[src/rtl/product_accumulator_if.sv]
// ----------------------------------------------------------------------------
// product_accumulator_if
//
// Bundles the two handshakes of the product accumulator.
//   Input side  : in_valid/in_ready carry one unsigned product (in_prod) per
//                 beat; in_last marks the final beat of a block.
//   Output side : out_valid/out_ready carry one block result (out_sum,
//                 out_count, out_ovf).
//
// Handshake rule (both sides): a transfer happens on a rising clock edge
// where valid and ready are both 1. The sender holds its payload and valid
// stable until that edge. ready may be asserted before valid.
//
// Modports
//   master : the producer/consumer side (drives in_*, out_ready)
//   slave  : the accumulator (drives in_ready, out_*)
// ----------------------------------------------------------------------------
interface product_accumulator_if #(
    parameter int PW  = 16,
    parameter int AW  = 24,
    parameter int LEN = 4
);
    localparam int CW = $clog2(LEN + 1);

    logic          in_valid;
    logic          in_ready;
    logic [PW-1:0] in_prod;
    logic          in_last;

    logic          out_valid;
    logic          out_ready;
    logic [AW-1:0] out_sum;
    logic [CW-1:0] out_count;
    logic          out_ovf;

    modport master (
        output in_valid, in_prod, in_last, out_ready,
        input  in_ready, out_valid, out_sum, out_count, out_ovf
    );

    modport slave (
        input  in_valid, in_prod, in_last, out_ready,
        output in_ready, out_valid, out_sum, out_count, out_ovf
    );
endinterface

[src/rtl/product_accumulator.sv]
// ----------------------------------------------------------------------------
// product_accumulator
//
// Sums blocks of up to LEN unsigned PW-bit products into an AW-bit
// accumulator and presents each block total on a held output handshake.
// A block ends on an accepted beat with in_last=1 or on the LEN-th beat.
//
// Ports
//   clk         : clock, all state changes on the rising edge
//   rst         : asynchronous active-high reset
//   clr         : synchronous block abort (ignored while a result is held)
//   bus         : product_accumulator_if.slave (input and output handshakes)
//   dbg_state_o : current FSM state (0 = ACC, 1 = HOLD)
//
// Configuration macro
//   PRODUCT_ACC_SAT_EN : when defined the accumulator saturates at 2^AW-1 on
//                        overflow; otherwise it wraps modulo 2^AW. out_ovf
//                        reports the overflow in both builds.
// ----------------------------------------------------------------------------
module product_accumulator #(
    parameter int PW  = 16,
    parameter int AW  = 24,
    parameter int LEN = 4
) (
    input  logic                   clk,
    input  logic                   rst,
    input  logic                   clr,
    product_accumulator_if.slave   bus,
    output logic                   dbg_state_o
);
    localparam int CW = $clog2(LEN + 1);

    typedef enum logic [0:0] {
        ACC  = 1'b0,
        HOLD = 1'b1
    } state_t;

    state_t        state_q;
    logic [AW-1:0] acc_q;
    logic [CW-1:0] cnt_q;
    logic          ovf_q;

    logic          out_valid_q;
    logic [AW-1:0] out_sum_q;
    logic [CW-1:0] out_count_q;
    logic          out_ovf_q;

    logic [AW-1:0] acc_d;
    logic [CW-1:0] cnt_d;
    logic          ovf_d;
    logic [AW:0]   sum_w;
    logic          carry;
    logic          in_fire;
    logic          last_beat;

    // Ready depends on state and reset only, never on out_ready.
    assign bus.in_ready  = (state_q == ACC) && !rst;
    assign in_fire       = bus.in_valid && bus.in_ready;

    // One extra bit catches the carry out of the accumulator.
    assign sum_w = {1'b0, acc_q} + {{(AW + 1 - PW){1'b0}}, bus.in_prod};
    assign carry = sum_w[AW];

    always_comb begin
        acc_d = sum_w[AW-1:0];
`ifdef PRODUCT_ACC_SAT_EN
        // Once clamped the accumulator stays at full scale for the block.
        if (carry || ovf_q) begin
            acc_d = {AW{1'b1}};
        end
`endif
        ovf_d = ovf_q | carry;
        cnt_d = cnt_q + CW'(1);
    end

    assign last_beat = bus.in_last || (cnt_q == CW'(LEN - 1));

    always_ff @(posedge clk or posedge rst) begin
        if (rst) begin
            state_q     <= ACC;
            acc_q       <= '0;
            cnt_q       <= '0;
            ovf_q       <= 1'b0;
            out_valid_q <= 1'b0;
            out_sum_q   <= '0;
            out_count_q <= '0;
            out_ovf_q   <= 1'b0;
        end else begin
            case (state_q)
                ACC: begin
                    if (clr) begin
                        // Abort wins over a beat offered in the same cycle.
                        acc_q <= '0;
                        cnt_q <= '0;
                        ovf_q <= 1'b0;
                    end else if (in_fire) begin
                        acc_q <= acc_d;
                        cnt_q <= cnt_d;
                        ovf_q <= ovf_d;
                        if (last_beat) begin
                            out_sum_q   <= acc_d;
                            out_count_q <= cnt_d;
                            out_ovf_q   <= ovf_d;
                            out_valid_q <= 1'b1;
                            state_q     <= HOLD;
                        end
                    end
                end
                HOLD: begin
                    // clr is deliberately ignored here: a held result is
                    // only released by the consumer.
                    if (bus.out_ready) begin
                        acc_q       <= '0;
                        cnt_q       <= '0;
                        ovf_q       <= 1'b0;
                        out_valid_q <= 1'b0;
                        state_q     <= ACC;
                    end
                end
                default: state_q <= ACC;
            endcase
        end
    end

    assign bus.out_valid = out_valid_q;
    assign bus.out_sum   = out_sum_q;
    assign bus.out_count = out_count_q;
    assign bus.out_ovf   = out_ovf_q;
    assign dbg_state_o   = state_q;

endmodule

[src/flat_wrapper.sv]
// flat-port wrapper written by rule: the top's interface ports become plain ports
module product_accumulator_flat 
#(
    parameter int PW  = 16,
    parameter int AW  = 24,
    parameter int LEN = 4
)
  (clk, rst, clr, dbg_state_o, bus_in_valid, bus_in_prod, bus_in_last, bus_out_ready, bus_in_ready, bus_out_valid, bus_out_sum, bus_out_count, bus_out_ovf);
  product_accumulator_if #(.PW(PW), .AW(AW), .LEN(LEN)) bus_i ();
  input  logic clk;
  input  logic rst;
  input  logic clr;
  output logic dbg_state_o;
  input wire logic [$bits(bus_i.in_valid)-1:0] bus_in_valid;
  input wire logic [$bits(bus_i.in_prod)-1:0] bus_in_prod;
  input wire logic [$bits(bus_i.in_last)-1:0] bus_in_last;
  input wire logic [$bits(bus_i.out_ready)-1:0] bus_out_ready;
  output wire logic [$bits(bus_i.in_ready)-1:0] bus_in_ready;
  output wire logic [$bits(bus_i.out_valid)-1:0] bus_out_valid;
  output wire logic [$bits(bus_i.out_sum)-1:0] bus_out_sum;
  output wire logic [$bits(bus_i.out_count)-1:0] bus_out_count;
  output wire logic [$bits(bus_i.out_ovf)-1:0] bus_out_ovf;
  assign bus_i.in_valid = bus_in_valid;
  assign bus_i.in_prod = bus_in_prod;
  assign bus_i.in_last = bus_in_last;
  assign bus_i.out_ready = bus_out_ready;
  assign bus_in_ready = bus_i.in_ready;
  assign bus_out_valid = bus_i.out_valid;
  assign bus_out_sum = bus_i.out_sum;
  assign bus_out_count = bus_i.out_count;
  assign bus_out_ovf = bus_i.out_ovf;
  product_accumulator #(.PW(PW), .AW(AW), .LEN(LEN)) u_core (.clk(clk), .rst(rst), .clr(clr), .bus(bus_i), .dbg_state_o(dbg_state_o));
endmodule
[config.mk]
export PLATFORM = ihp-sg13g2
export DESIGN_NAME = product_accumulator_flat
export DESIGN_NICKNAME = d
export VERILOG_FILES = /design/src/rtl/product_accumulator_if.sv /design/src/rtl/product_accumulator.sv /design/src/flat_wrapper.sv
export SDC_FILE = /design/constraint.sdc
export NUM_CORES = 1
export LEC_CHECK = 0
export CELL_PAD_IN_SITES_DETAIL_PLACEMENT = 0
export CELL_PAD_IN_SITES_GLOBAL_PLACEMENT = 2
export CORE_AREA = 20 20 164 167
export DETAILED_ROUTE_END_ITERATION = 7
export DIE_AREA = 0 0 184 187
export DONT_BUFFER_PORTS = 1
export PLACE_DENSITY_LB_ADDON = 0.1
export SLEW_MARGIN = 40
export SYNTH_ARGS = -nofsm -noshare
export SYNTH_HDL_FRONTEND = slang
export SYNTH_SLANG_ARGS = --single-unit
[constraint.sdc]
create_clock -name clk -period 2.65 [get_ports clk]
set_clock_uncertainty 0.2 [all_clocks]
set_input_delay 0.6625 -clock clk [delete_from_list [all_inputs] [get_ports clk]]
set_output_delay 0.6625 -clock clk [all_outputs]
set_load 0.02 [all_outputs]
; ---- Word-level counts from Yosys, hierarchy flattened
; Index checks and enable logic that the tools add are counted.
[classes]
addsub = 2
n_reduce_logical = 7
n_bitwise = 3
muxes = 21
eq_ne = 6
[ops]
columns = cell, count
row1 = $mux W24, 3
row2 = $pmux W24 S2, 1
row3 = $add A24 B16 Y25, 1
row4 = $mux W1, 10
row5 = $mux W3, 3
row6 = $reduce_and A4 Y1, 2
row7 = $pmux W1 S2, 3
row8 = $pmux W3 S2, 1
row9 = $ne A2 B1 Y1 const B, 2
row10 = $ne A2 B2 Y1 const B, 2
row11 = $add A3 B1 Y3 const B, 1
row12 = $eq A3 B2 Y1 const B, 1
row13 = $ne A3 B2 Y1 const B, 1
row14 = $logic_and A1 B1 Y1, 2
row15 = $not A1 Y1, 2
row16 = $reduce_and A2 Y1, 1
row17 = $logic_not A1 Y1, 1
row18 = $logic_or A1 B1 Y1, 1
row19 = $or A1 B1 Y1, 1
[word_totals]
register_bits = 58
out_inout_bits = 31
input_bits = 22
elab_cells = 47

; ---- Logic depth before layout (Yosys ltp)
; Gate-level depths: netlist of run 1.
[depth]
depth_word = 6
depth_mapped = 12
mapped_depth_nobuf = 11

; ---- Worst setup path before layout of run 1
; OpenSTA, ideal clock, no wires.
[synth_timing]
path_kind = in2reg
from = input port bus_in_prod[1]
to = register u_core.acc_q[15]
setup_time_ps = 121
n_path_buf = 0
t_arrival_ps = 2083
stages = 11
path_slack_ps = 245
required_ps = 2329
cell_sequence = a22oi_1 -> o21ai_1 -> a21o_1 -> a22oi_1 -> o21ai_1 -> o21ai_1 -> a21oi_2 -> o21ai_1 -> or3_1 -> and3_1 -> or3_1
[synth_via]
elab_chain_cells = 4
[synth_rtl]
columns = item, line
row1 = "start, declared", flat_wrapper.sv:15  ; input wire logic [$bits(bus_i.in_prod)-1:0] bus_in_prod;
row2 = $add A24 B16 Y25, product_accumulator.sv:61  ; assign sum_w = {1'b0, acc_q} + {{(AW + 1 - PW){1'b0}}, bus.in_prod};
row3 = $mux W24, product_accumulator.sv:96  ; end else if (in_fire) begin
row4 = $mux W24, product_accumulator.sv:91  ; if (clr) begin
row5 = $pmux W24 S2, product_accumulator.sv:89  ; case (state_q)
row6 = "end signal, assigned", product_accumulator.sv:93  ; acc_q <= '0;
row7 = "end signal, assigned", product_accumulator.sv:97  ; acc_q <= acc_d;
row8 = "end signal, assigned", product_accumulator.sv:113  ; acc_q <= '0;
row9 = "end, declared", product_accumulator.sv:39  ; logic [AW-1:0] acc_q;
; Every way passes these cells. The select of a mux whose other input is x is not followed.
; A chain may end at the register's enable or synchronous reset.

; ---- Worst setup path in the final report of run 1
[layout_timing]
from = input port bus_in_prod[1]
to = register u_core.acc_q[20]
; The elaborated chain is that of the path after synthesis.

==> results of run 1 <==
## cells in the final DEF, fill, tap and decap left out, types with 7 or more instances in the layout
cell	netlist	final
inv_1	21	27
o21ai_1	66	66
and2_1	7	7
a21o_1	18	18
dfrbpq_1	58	58
buf_1	14	37
buf_16	0	16
a22oi_1	12	12
a21oi_1	18	18
xor2_1	19	19
xnor2_1	22	22
nand2_1	62	62
nor3_1	8	8
nor2_1	33	33
## flip-flops by register name (all words and copies together), names as in the netlist
name,flops
u_core.bus.out_ovf,1
u_core.bus.out_count,3
u_core.dbg_state_o,1
u_core.cnt_q,3
u_core.acc_q,24
u_core.ovf_q,1
u_core.bus.out_sum,24
u_core.bus.out_valid,1
## worst paths after layout
| path | endpoint | startpoint | cells after the start | slack [ns] |
|---|---|---|---|---|
| max | u_core.acc_q[20] | bus_in_prod[1] | 11 | 0.39 |
| min | u_core.ovf_q | u_core.ovf_q | 2 | 0.09 |
| max reg2reg | u_core.acc_q[20] | u_core.acc_q[1] | 11 | 0.50 |
| min reg2reg | u_core.ovf_q | u_core.ovf_q | 2 | 0.09 |
| max in group asynchronous | u_core.acc_q[10] | rst | 3 | 1.23 |
| min in group asynchronous | u_core.dbg_state_o | rst | 1 | 0.46 |
## kinds of logic after synthesis
family,count (synthesis),share of synthesized area
AND/OR/NAND/NOR,139,0.189
flip-flops,58,0.469
buffers and inverters,38,0.0426
multiplexers,2,0.00600
XOR/XNOR,41,0.0983
AO/OA/AOI/OAI,118,0.195
## power by group through the flow
stage | logic (uW) | registers (uW) | clock network [uW]
after floorplan | 166 | 1440 | 0
after global placement | 211 | 1460 | 0
after detailed placement | 214 | 1470 | 0
after CTS | 214 | 1460 | 1280
after global routing | 241 | 1460 | 1330
final | 210 | 1450 | 1260
## cell type report
cell class | instances | area share
flip-flops and latches | 58 | 0.408
repair buffers | 37 | 0.0386
inverters | 21 | 0.0164
clock buffers | 17 | 0.108
clock inverters | 6 | 0.00469
multi-input cells | 300 | 0.424
## tightest hold or removal path: cells and delay by family (launching register included)
family / cells / cell delay (ns)
AND/OR/NAND/NOR: 1 / 0.03
flip-flops: 1 / 0.18
AO/OA/AOI/OAI: 1 / 0.05
## layer usage
layer / part of all wire / vias to the layer above / routed length [um]
Metal5: 0 / - / 0
Metal3: 0.47 / 6 / 5690
Metal4: 0.00099 / 0 / 12
Metal1: - / 1461 / -
Metal2: 0.53 / 1198 / 6450
## through the flow
step                power [uW]  area [um^2]  cells  setup slack (ns)  hold WS, ns
finish                    2910         6960    439             0.392       0.0891
global route              3030         6960    439             0.230        0.114
CTS                       2950         6960    439             0.358       0.0967
detailed placement        1680         6180    416            0.0572       0.0884
global placement          1680         6180    416            0.0946       0.0854
floorplan                 1600         6050    396             0.245       0.0664
==> results.toml, run 1 <==
[critical_path]
worstPathCellList = "a22oi_1 -> o21ai_1 -> a21o_1 -> a22oi_1 -> o21ai_1 -> o21ai_1 -> a21oi_2 -> and2_1 -> nand2_1 -> a21o_1 -> a21o_1"
worst_ep_arrival_time_ns = 2.24
cp_slowest_stage_delay_ns = 0.22
cp_top_family = "compound AO/OA/AOI/OAI gates"
path_max_fanout = 6
worst_setup_path_start_kind = "input port"
crit_path_end_kind = "flop"
worst_path_max_delay_cell = "o21ai_1"
setup.worst_path.class = "input port to flop"
cp_num_buf_inv = 0
cp.required_ns = 2.63

[cts]
htree_levels = 4
cts_setup_buffers = 0
cts_resized = 0
postCtsHoldBufs = 0
clk_latency_ns = 0.30
clock_tree.root_cell = "buf_8"
cts.path.max_buffers = 2
clock-sinks = 58
path_clk_slew_ns = 0.03
cts_tree = "built"
cts_buffers = 17

[sta]
drv_fanout = 1
slew_violations = 0
rsz0062_at_grt = "false"
fin_setup_tns_ns = 0
finalHoldViolCount = 0
post-route-min-period_ns = 2.26
slew_headroom = 0.868
fmaxAchievable_ghz = 0.443
worst_pin_slew_ns = 0.330
final.period_utilization = 0.852
finalSetupViolCount = 0

[yosys]
syn-num-nets = 418
yosys_warnings = 1
synth_top_area_share = 0.469
ys_seq_elements = 58
synth_commonest_cells = "66 x o21ai_1, 62 x nand2_1, 58 x dfrbpq_1"
synthTopCellsByArea = "dfrbpq_1 47%, o21ai_1 9.9%, nand2_1 7.4%"
synthCells = 396
seq_area_frac_synth = 0.469
synth_area_um2 = 6050
synth_area_leader_cell = "dfrbpq_1"
syn_area_per_cell_um2 = 15.3
synth_most_common_cell = "o21ai_1"
ys.flop_type = "dfrbpq_1"
ys_types = 28

[route]
wl_per_cell_um = 27.7
drt-initial-drc-count = 66
wl_um = 12100
ant_nets = 0
vias = 2665
drc = 0
drt-vias-per-instance = 6.07
firstDrtPassIters = 4

[die]
n_tap_cell = 0
start_util = 0.294
core_um2 = 20600
dieArea_um2 = 34400
rows = 38
fp.dieW_um = 184
die_y_um = 187
num_io_pins = 53

[placed_design]
gp_congestion = 0.485
dp_hpwl_um = 9510
numPortBuffers = 0

[pwr]
leakage_uw = 0.889
swShare = 0.200
power_frac_seq = 0.497
comb_power_share = 0.072
p_sw_uw = 581
ir_drop_mv = 3.07
intPower_uw = 2330
powerDensity_nw_per_um2 = 419
p_clk_frac = 0.431

[cells_and_area]
final_util = 0.338
drive_above_1_share = 0.0524
regArea_um2 = 2840
antenna_cells = 0
fillers = 1359
nets = 457
multi_input_area_um2 = 2950
area_growth_pct = 15.0

[global_route]
metal2_usage = 0.121
grt_pass1_vias = 2760
grt_max_degree = 17
gr-total-overflow = 0
grt_pass1_wl_um = 18600
grtUsagemetal3 = 0.0845
grt.metal4_usage = 0
grt.total_usage = 0.0504
antenna_found_initial = 0
grt_busiest_layer = "Metal2"

[outcome]
failed_checks = "fanout limit"
outcome = "finished with violations"

[job]
maxCapViolCount = 0

[hold_path]
worstHoldPathType = "flop to flop"
(Power assumes the default switching activity.)
==> inputs of run 2 (changes only) <==
ABC_AREA = 1   (was not set)
CORE_AREA = 20 20 156 159   (was 20 20 164 167)
DIE_AREA = 0 0 176 179   (was 0 0 184 187)
==> results.toml, run 2 <==
[global_route]
grt_max_degree = 17
grt_pass1_vias = 2575
antenna_found_initial = 0
grt_pass1_wl_um = 17000
gr-total-overflow = 0
grt.total_usage = 0.0500

[cells_and_area]
area_growth_pct = 11.3
antenna_cells = 0
final_cell_mix = "83 x nand2_1, 58 x dfrbpq_1, 48 x inv_1, 30 x o21ai_1, 29 x buf_1"
drive_above_1_share = 0.0829
nets = 416
final_common_cell = "nand2_1"

[pwr]
swShare = 0.209
comb_power_share = 0.086
power_frac_seq = 0.612
ir_drop_mv = 9.01
p_clk_frac = 0.301
powerDensity_nw_per_um2 = 403
p_sw_uw = 509
total_power_uw = 2430
intPower_uw = 1920
leakage_uw = 0.800

[cts]
cts_tree = "built"
cts_setup_buffers = 0
cts.path.max_buffers = 2
clock_tree.root_cell = "buf_4"
clock-sinks = 58
path_clk_slew_ns = 0.03
cts_buffers = 17
postCtsHoldBufs = 0
clk_latency_ns = 0.33
cts_resized = 0
htree_levels = 4

[critical_path]
cp.required_ns = 2.65
setup.worst_path.class = "input port to flop"
cp_slowest_stage_delay_ns = 0.15
cpMostUsedCell = "nand2_2"
worst_path_max_delay_cell = "nand3_1"
path_max_fanout = 4
worstPathCellList = "nand2_2 -> o21ai_1 -> nand2_1 -> nand2_2 -> nand2_2 -> nand3_1 -> nand3_1 -> nand2_2 -> nand2_2 -> nand2_2 -> nand2_2 -> nand2_2 -> nand3_1 -> nand2_1 -> nand3_1 -> nand2_2 -> nand2_2 -> nand2_2 -> nand3_1 -> nand2_1 -> nand3_1 -> o21ai_1"
crit_path_end_kind = "flop"
cp_top_family = "simple AND/OR/NAND/NOR gates"
worst_setup_path_start_kind = "input port"
cp_num_buf_inv = 0
worst_ep_arrival_time_ns = 2.22

[yosys]
synth_area_um2 = 5420
yosys_warnings = 1
syn-num-nets = 372
syn_area_per_cell_um2 = 15.5
ys.flop_type = "dfrbpq_1"
synth_commonest_cells = "83 x nand2_1, 58 x dfrbpq_1, 42 x inv_1"
synth_area_leader_cell = "dfrbpq_1"
synthTopCellsByArea = "dfrbpq_1 52%, nand2_1 11%, o21ai_1 5.0%"
seq_area_frac_synth = 0.524
synthCells = 350
synth_most_common_cell = "nand2_1"
ys_seq_elements = 58
synth_top_area_share = 0.524
ys_types = 22

[route]
vias = 2309
firstDrtPassIters = 4
drt-initial-drc-count = 83
drt-vias-per-instance = 5.80
wl_um = 10800
wl_per_cell_um = 27.2
ant_nets = 0
drc = 0

[placed_design]
gp_congestion = 0.479
dp_hpwl_um = 8290
numPortBuffers = 0

[sta]
post-route-min-period_ns = 2.22
slew_headroom = 0.867
fin_setup_tns_ns = 0
worst_pin_slew_ns = 0.334
slew_violations = 0
final.period_utilization = 0.838
drv_fanout = 1
finalHoldViolCount = 0
rsz0062_at_grt = "false"
fmaxAchievable_ghz = 0.450
finalSetupViolCount = 0

[die]
num_io_pins = 53
dieArea_um2 = 31500
core_um2 = 18500
fp.dieW_um = 176
start_util = 0.293
rows = 36
die_y_um = 179
n_tap_cell = 0

[hold_path]
worstHoldPathType = "flop to flop"

[outcome]
failed_checks = "fanout limit"
outcome = "finished with violations"

[job]
maxCapViolCount = 0
## run 2: cell types whose count changed after synthesis, sizes merged, moves of 17 or more
cell / change
o21ai: -36
nand2: +32
nand3: +24
inv: +21
nor2: -18
a21o: -17
## run 2: area by class of cell
cell class,instances,area (um^2)
flip-flops and latches,58,2840
inverters,42,229
multi-input cells,242,2290
clock inverters,6,32.7
clock buffers,17,392
repair buffers,33,247
fillers,1234,12500
## run 2: worst paths after layout
path | start | endpoint | slack, ns | depth (start not counted)
max | bus_in_prod[0] | u_core.bus.out_sum[20] | 0.43 | 22
min | u_core.acc_q[19] | u_core.acc_q[19] | 0.09 | 2
max reg2reg | u_core.acc_q[0] | u_core.bus.out_sum[20] | 0.52 | 22
min reg2reg | u_core.acc_q[19] | u_core.acc_q[19] | 0.09 | 2
max in group asynchronous | rst | u_core.bus.out_sum[10] | 1.33 | 3
min in group asynchronous | rst | u_core.bus.out_valid | 0.42 | 1
## run 2: metal layers
metal,wire [um],share of wire,vias to the layer above,track usage
Metal1,-,-,1258,-
Metal2,5460,0.50,1047,0.113
Metal3,5370,0.50,4,0.0893
Metal4,7,0.00065,0,0
Metal5,0,0,-,0
## run 2: tightest hold or removal path, stage by stage, from the launching register on
cell and delay [ns]:
dfrbpq_1 0.18, nand2_1 0.04, nand2_1 0.04
## run 2: through the flow
stage / instance area, um^2 / utilization / worst slack [ns] / instances / hold WS (ns)
final: 6030 / 0.326 / 0.429 / 398 / 0.0940
after global routing: 6030 / 0.326 / 0.178 / 398 / 0.117
after floorplan: 5420 / - / 0.274 / 350 / 0.0714
after CTS: 6030 / 0.326 / 0.407 / 398 / 0.0946
after detailed placement: 5610 / 0.303 / 0.0729 / 375 / 0.0866
after global placement: 5610 / 0.303 / 0.101 / 375 / 0.0845
## run 2: power by group through the flow
stage	Clock [uW]	Sequential, uW	Combinational, uW
finish	733	1490	210
floorplan	0	1480	168
detailed placement	0	1510	215
CTS	758	1500	216
global route	798	1510	244
global placement	0	1510	215
## run 2: cell families after synthesis
logic type	Yosys count	synth area share
AOI/OAI and AO/OA	46	0.0796
xor gates and xnor gates	20	0.0535
buffers and inverters	50	0.0532
DFF	58	0.524
muxes	14	0.0469
and+or+nand+nor	162	0.243
==> inputs of run 3 (changes only) <==
clock period = 1.8 ns   (was 2.65 ns; I/O delays follow)
==> results.toml, run 3 (synthesis results as in run 2) <==
[cells_and_area]
fillers = 1237
nets = 460
final_common_cell = "nand2_1"
final_cell_mix = "78 x nand2_1, 64 x buf_1, 56 x dfrbpq_1, 47 x inv_1, 30 x o21ai_1"
drive_above_1_share = 0.118
multi_input_area_um2 = 2330
area_growth_pct = 19.4
antenna_cells = 0
regArea_um2 = 2840
stdcell_count = 442
final_util = 0.350

[route]
vias = 2427
drc = 0
drt-initial-drc-count = 65
drt-vias-per-instance = 5.49
wl_um = 11200
firstDrtPassIters = 4
dr_wl_metal3_um = 5280
dr_wl_metal4_um = 76
ant_nets = 0
wl_metal2_um = 5870
wl_per_cell_um = 25.4

[sta]
finalSetupViolCount = 26
fin_ws_ns = -0.259
finalHoldViolCount = 0
drv_fanout = 1
slew_violations = 0
post-route-min-period_ns = 2.06
slew_headroom = 0.843
rsz0062_at_grt = "true"
fmaxAchievable_ghz = 0.486
hold_slack_ns = 0.0685
final.period_utilization = 1.14
worst_pin_slew_ns = 0.393

[cts]
cts_buffers = 17
clk_latency_ns = 0.33
cts_tree = "built"
htree_levels = 4
clock_tree.root_cell = "buf_4"
path_clk_slew_ns = 0.03
cts.path.max_buffers = 2
clock-sinks = 58

[die]
n_tap_cell = 0
fp.dieW_um = 176
core_um2 = 18500
rows = 36
num_io_pins = 53
start_util = 0.293
dieArea_um2 = 31500
die_y_um = 179

[placed_design]
dp_cells = 407
gp_congestion = 0.480
dp_slack_ns = -0.584
dp_hpwl_um = 8600
numPortBuffers = 0

[hold_path]
worstHoldPathType = "input port to async pin"

[pwr]
powerDensity_nw_per_um2 = 561
p_sw_uw = 770
ir_drop_mv = 5.77
power_frac_seq = 0.604
intPower_uw = 2860
leakage_uw = 0.775
swShare = 0.212
total_power_uw = 3630
comb_power_share = 0.097
p_clk_frac = 0.299

[critical_path]
path_max_fanout = 3
cp_top_family = "simple AND/OR/NAND/NOR gates"
cp_slowest_stage_delay_ns = 0.19
worstPathCellList = "nand2_2 -> o21ai_1 -> nand2_1 -> nand2_2 -> nand2_2 -> nand3_1 -> nand3_1 -> nand2_2 -> nand2_2 -> nand2_2 -> nand2_2 -> nand2_2 -> nand3_1 -> nand2_2 -> nand3_1 -> nand2_2 -> nand2_2 -> nand2_2 -> buf_2 -> nand2_2 -> o21ai_1 -> nand3_1 -> o21ai_1"
crit_path_end_kind = "flop"
cp.required_ns = 1.80
cp_num_buf_inv = 1
worst_ep_arrival_time_ns = 2.06
setup.worst_path.class = "flop to flop"
worst_setup_path_start_kind = "flop"
worst_path_max_delay_cell = "dfrbpq_2"
cpMostUsedCell = "nand2_2"

[global_route]
grt_pass1_vias = 2601
grt.total_usage = 0.0519
grt_pass1_wl_um = 17500
grt_max_degree = 17
gr-total-overflow = 0
antenna_found_initial = 0

[job]
maxCapViolCount = 0

[outcome]
outcome = "finished with violations"
failed_checks = "fanout limit, setup timing"
## run 3: cell count changes in the layout (fill, tap and decap cells not counted), sizes merged
cell / delta
buf: +43
dlygate4sd3: +1
## run 3: layout make-up
class | instances | area share
timing repair buffer | 77 | 0.0995
multi-input combinational | 242 | 0.360
clock buffer | 17 | 0.0606
inverter | 42 | 0.0356
sequential | 58 | 0.440
clock inverter | 6 | 0.00505
## run 3: what timing repair did
action	CTS	global route
hold endpoints to repair	1	0
setup buffers	10	7
resized for setup	7	6
endpoints found under the setup margin	28	30
hold buffers	1	0
pin swaps	7	13
## run 3: routing by layer
layer	vias up	GRT usage	part of all wire
Metal1	1343	-	-
Metal3	18	0.0861	0.47
Metal5	-	0	0
Metal2	1066	0.126	0.52
Metal4	0	0	0.0068
## run 3: power groups by stage
stage	Clock, uW	Sequential (uW)	Combinational, uW
after CTS	1120	2210	353
after detailed placement	0	2220	346
after global placement	0	2220	346
after floorplan	0	2180	248
after global routing	1190	2220	403
final	1090	2190	352
## run 3: final timing paths
path	end	depth (start not counted)	startpoint	slack [ns]
min in group clk	u_core.dbg_state_o	2	bus_out_ready	0.09
worst min-delay path	u_core.cnt_q[1]	1	rst	0.07
worst max register to register	u_core.acc_q[18]	23	u_core.acc_q[0]	-0.26
worst max-delay path	u_core.acc_q[18]	23	u_core.acc_q[0]	-0.26
max in group asynchronous	u_core.bus.out_sum[14]	3	rst	0.90
worst min register to register	u_core.acc_q[22]	2	u_core.acc_q[22]	0.10
## run 3: stage by stage
step	instance area (um^2)	TNS (ns)
after floorplan	5430	-7.57
after global placement	5900	-13.76
after detailed placement	5900	-13.84
after CTS	6410	-5.35
after global routing	6470	-11.24
final	6470	-5.00
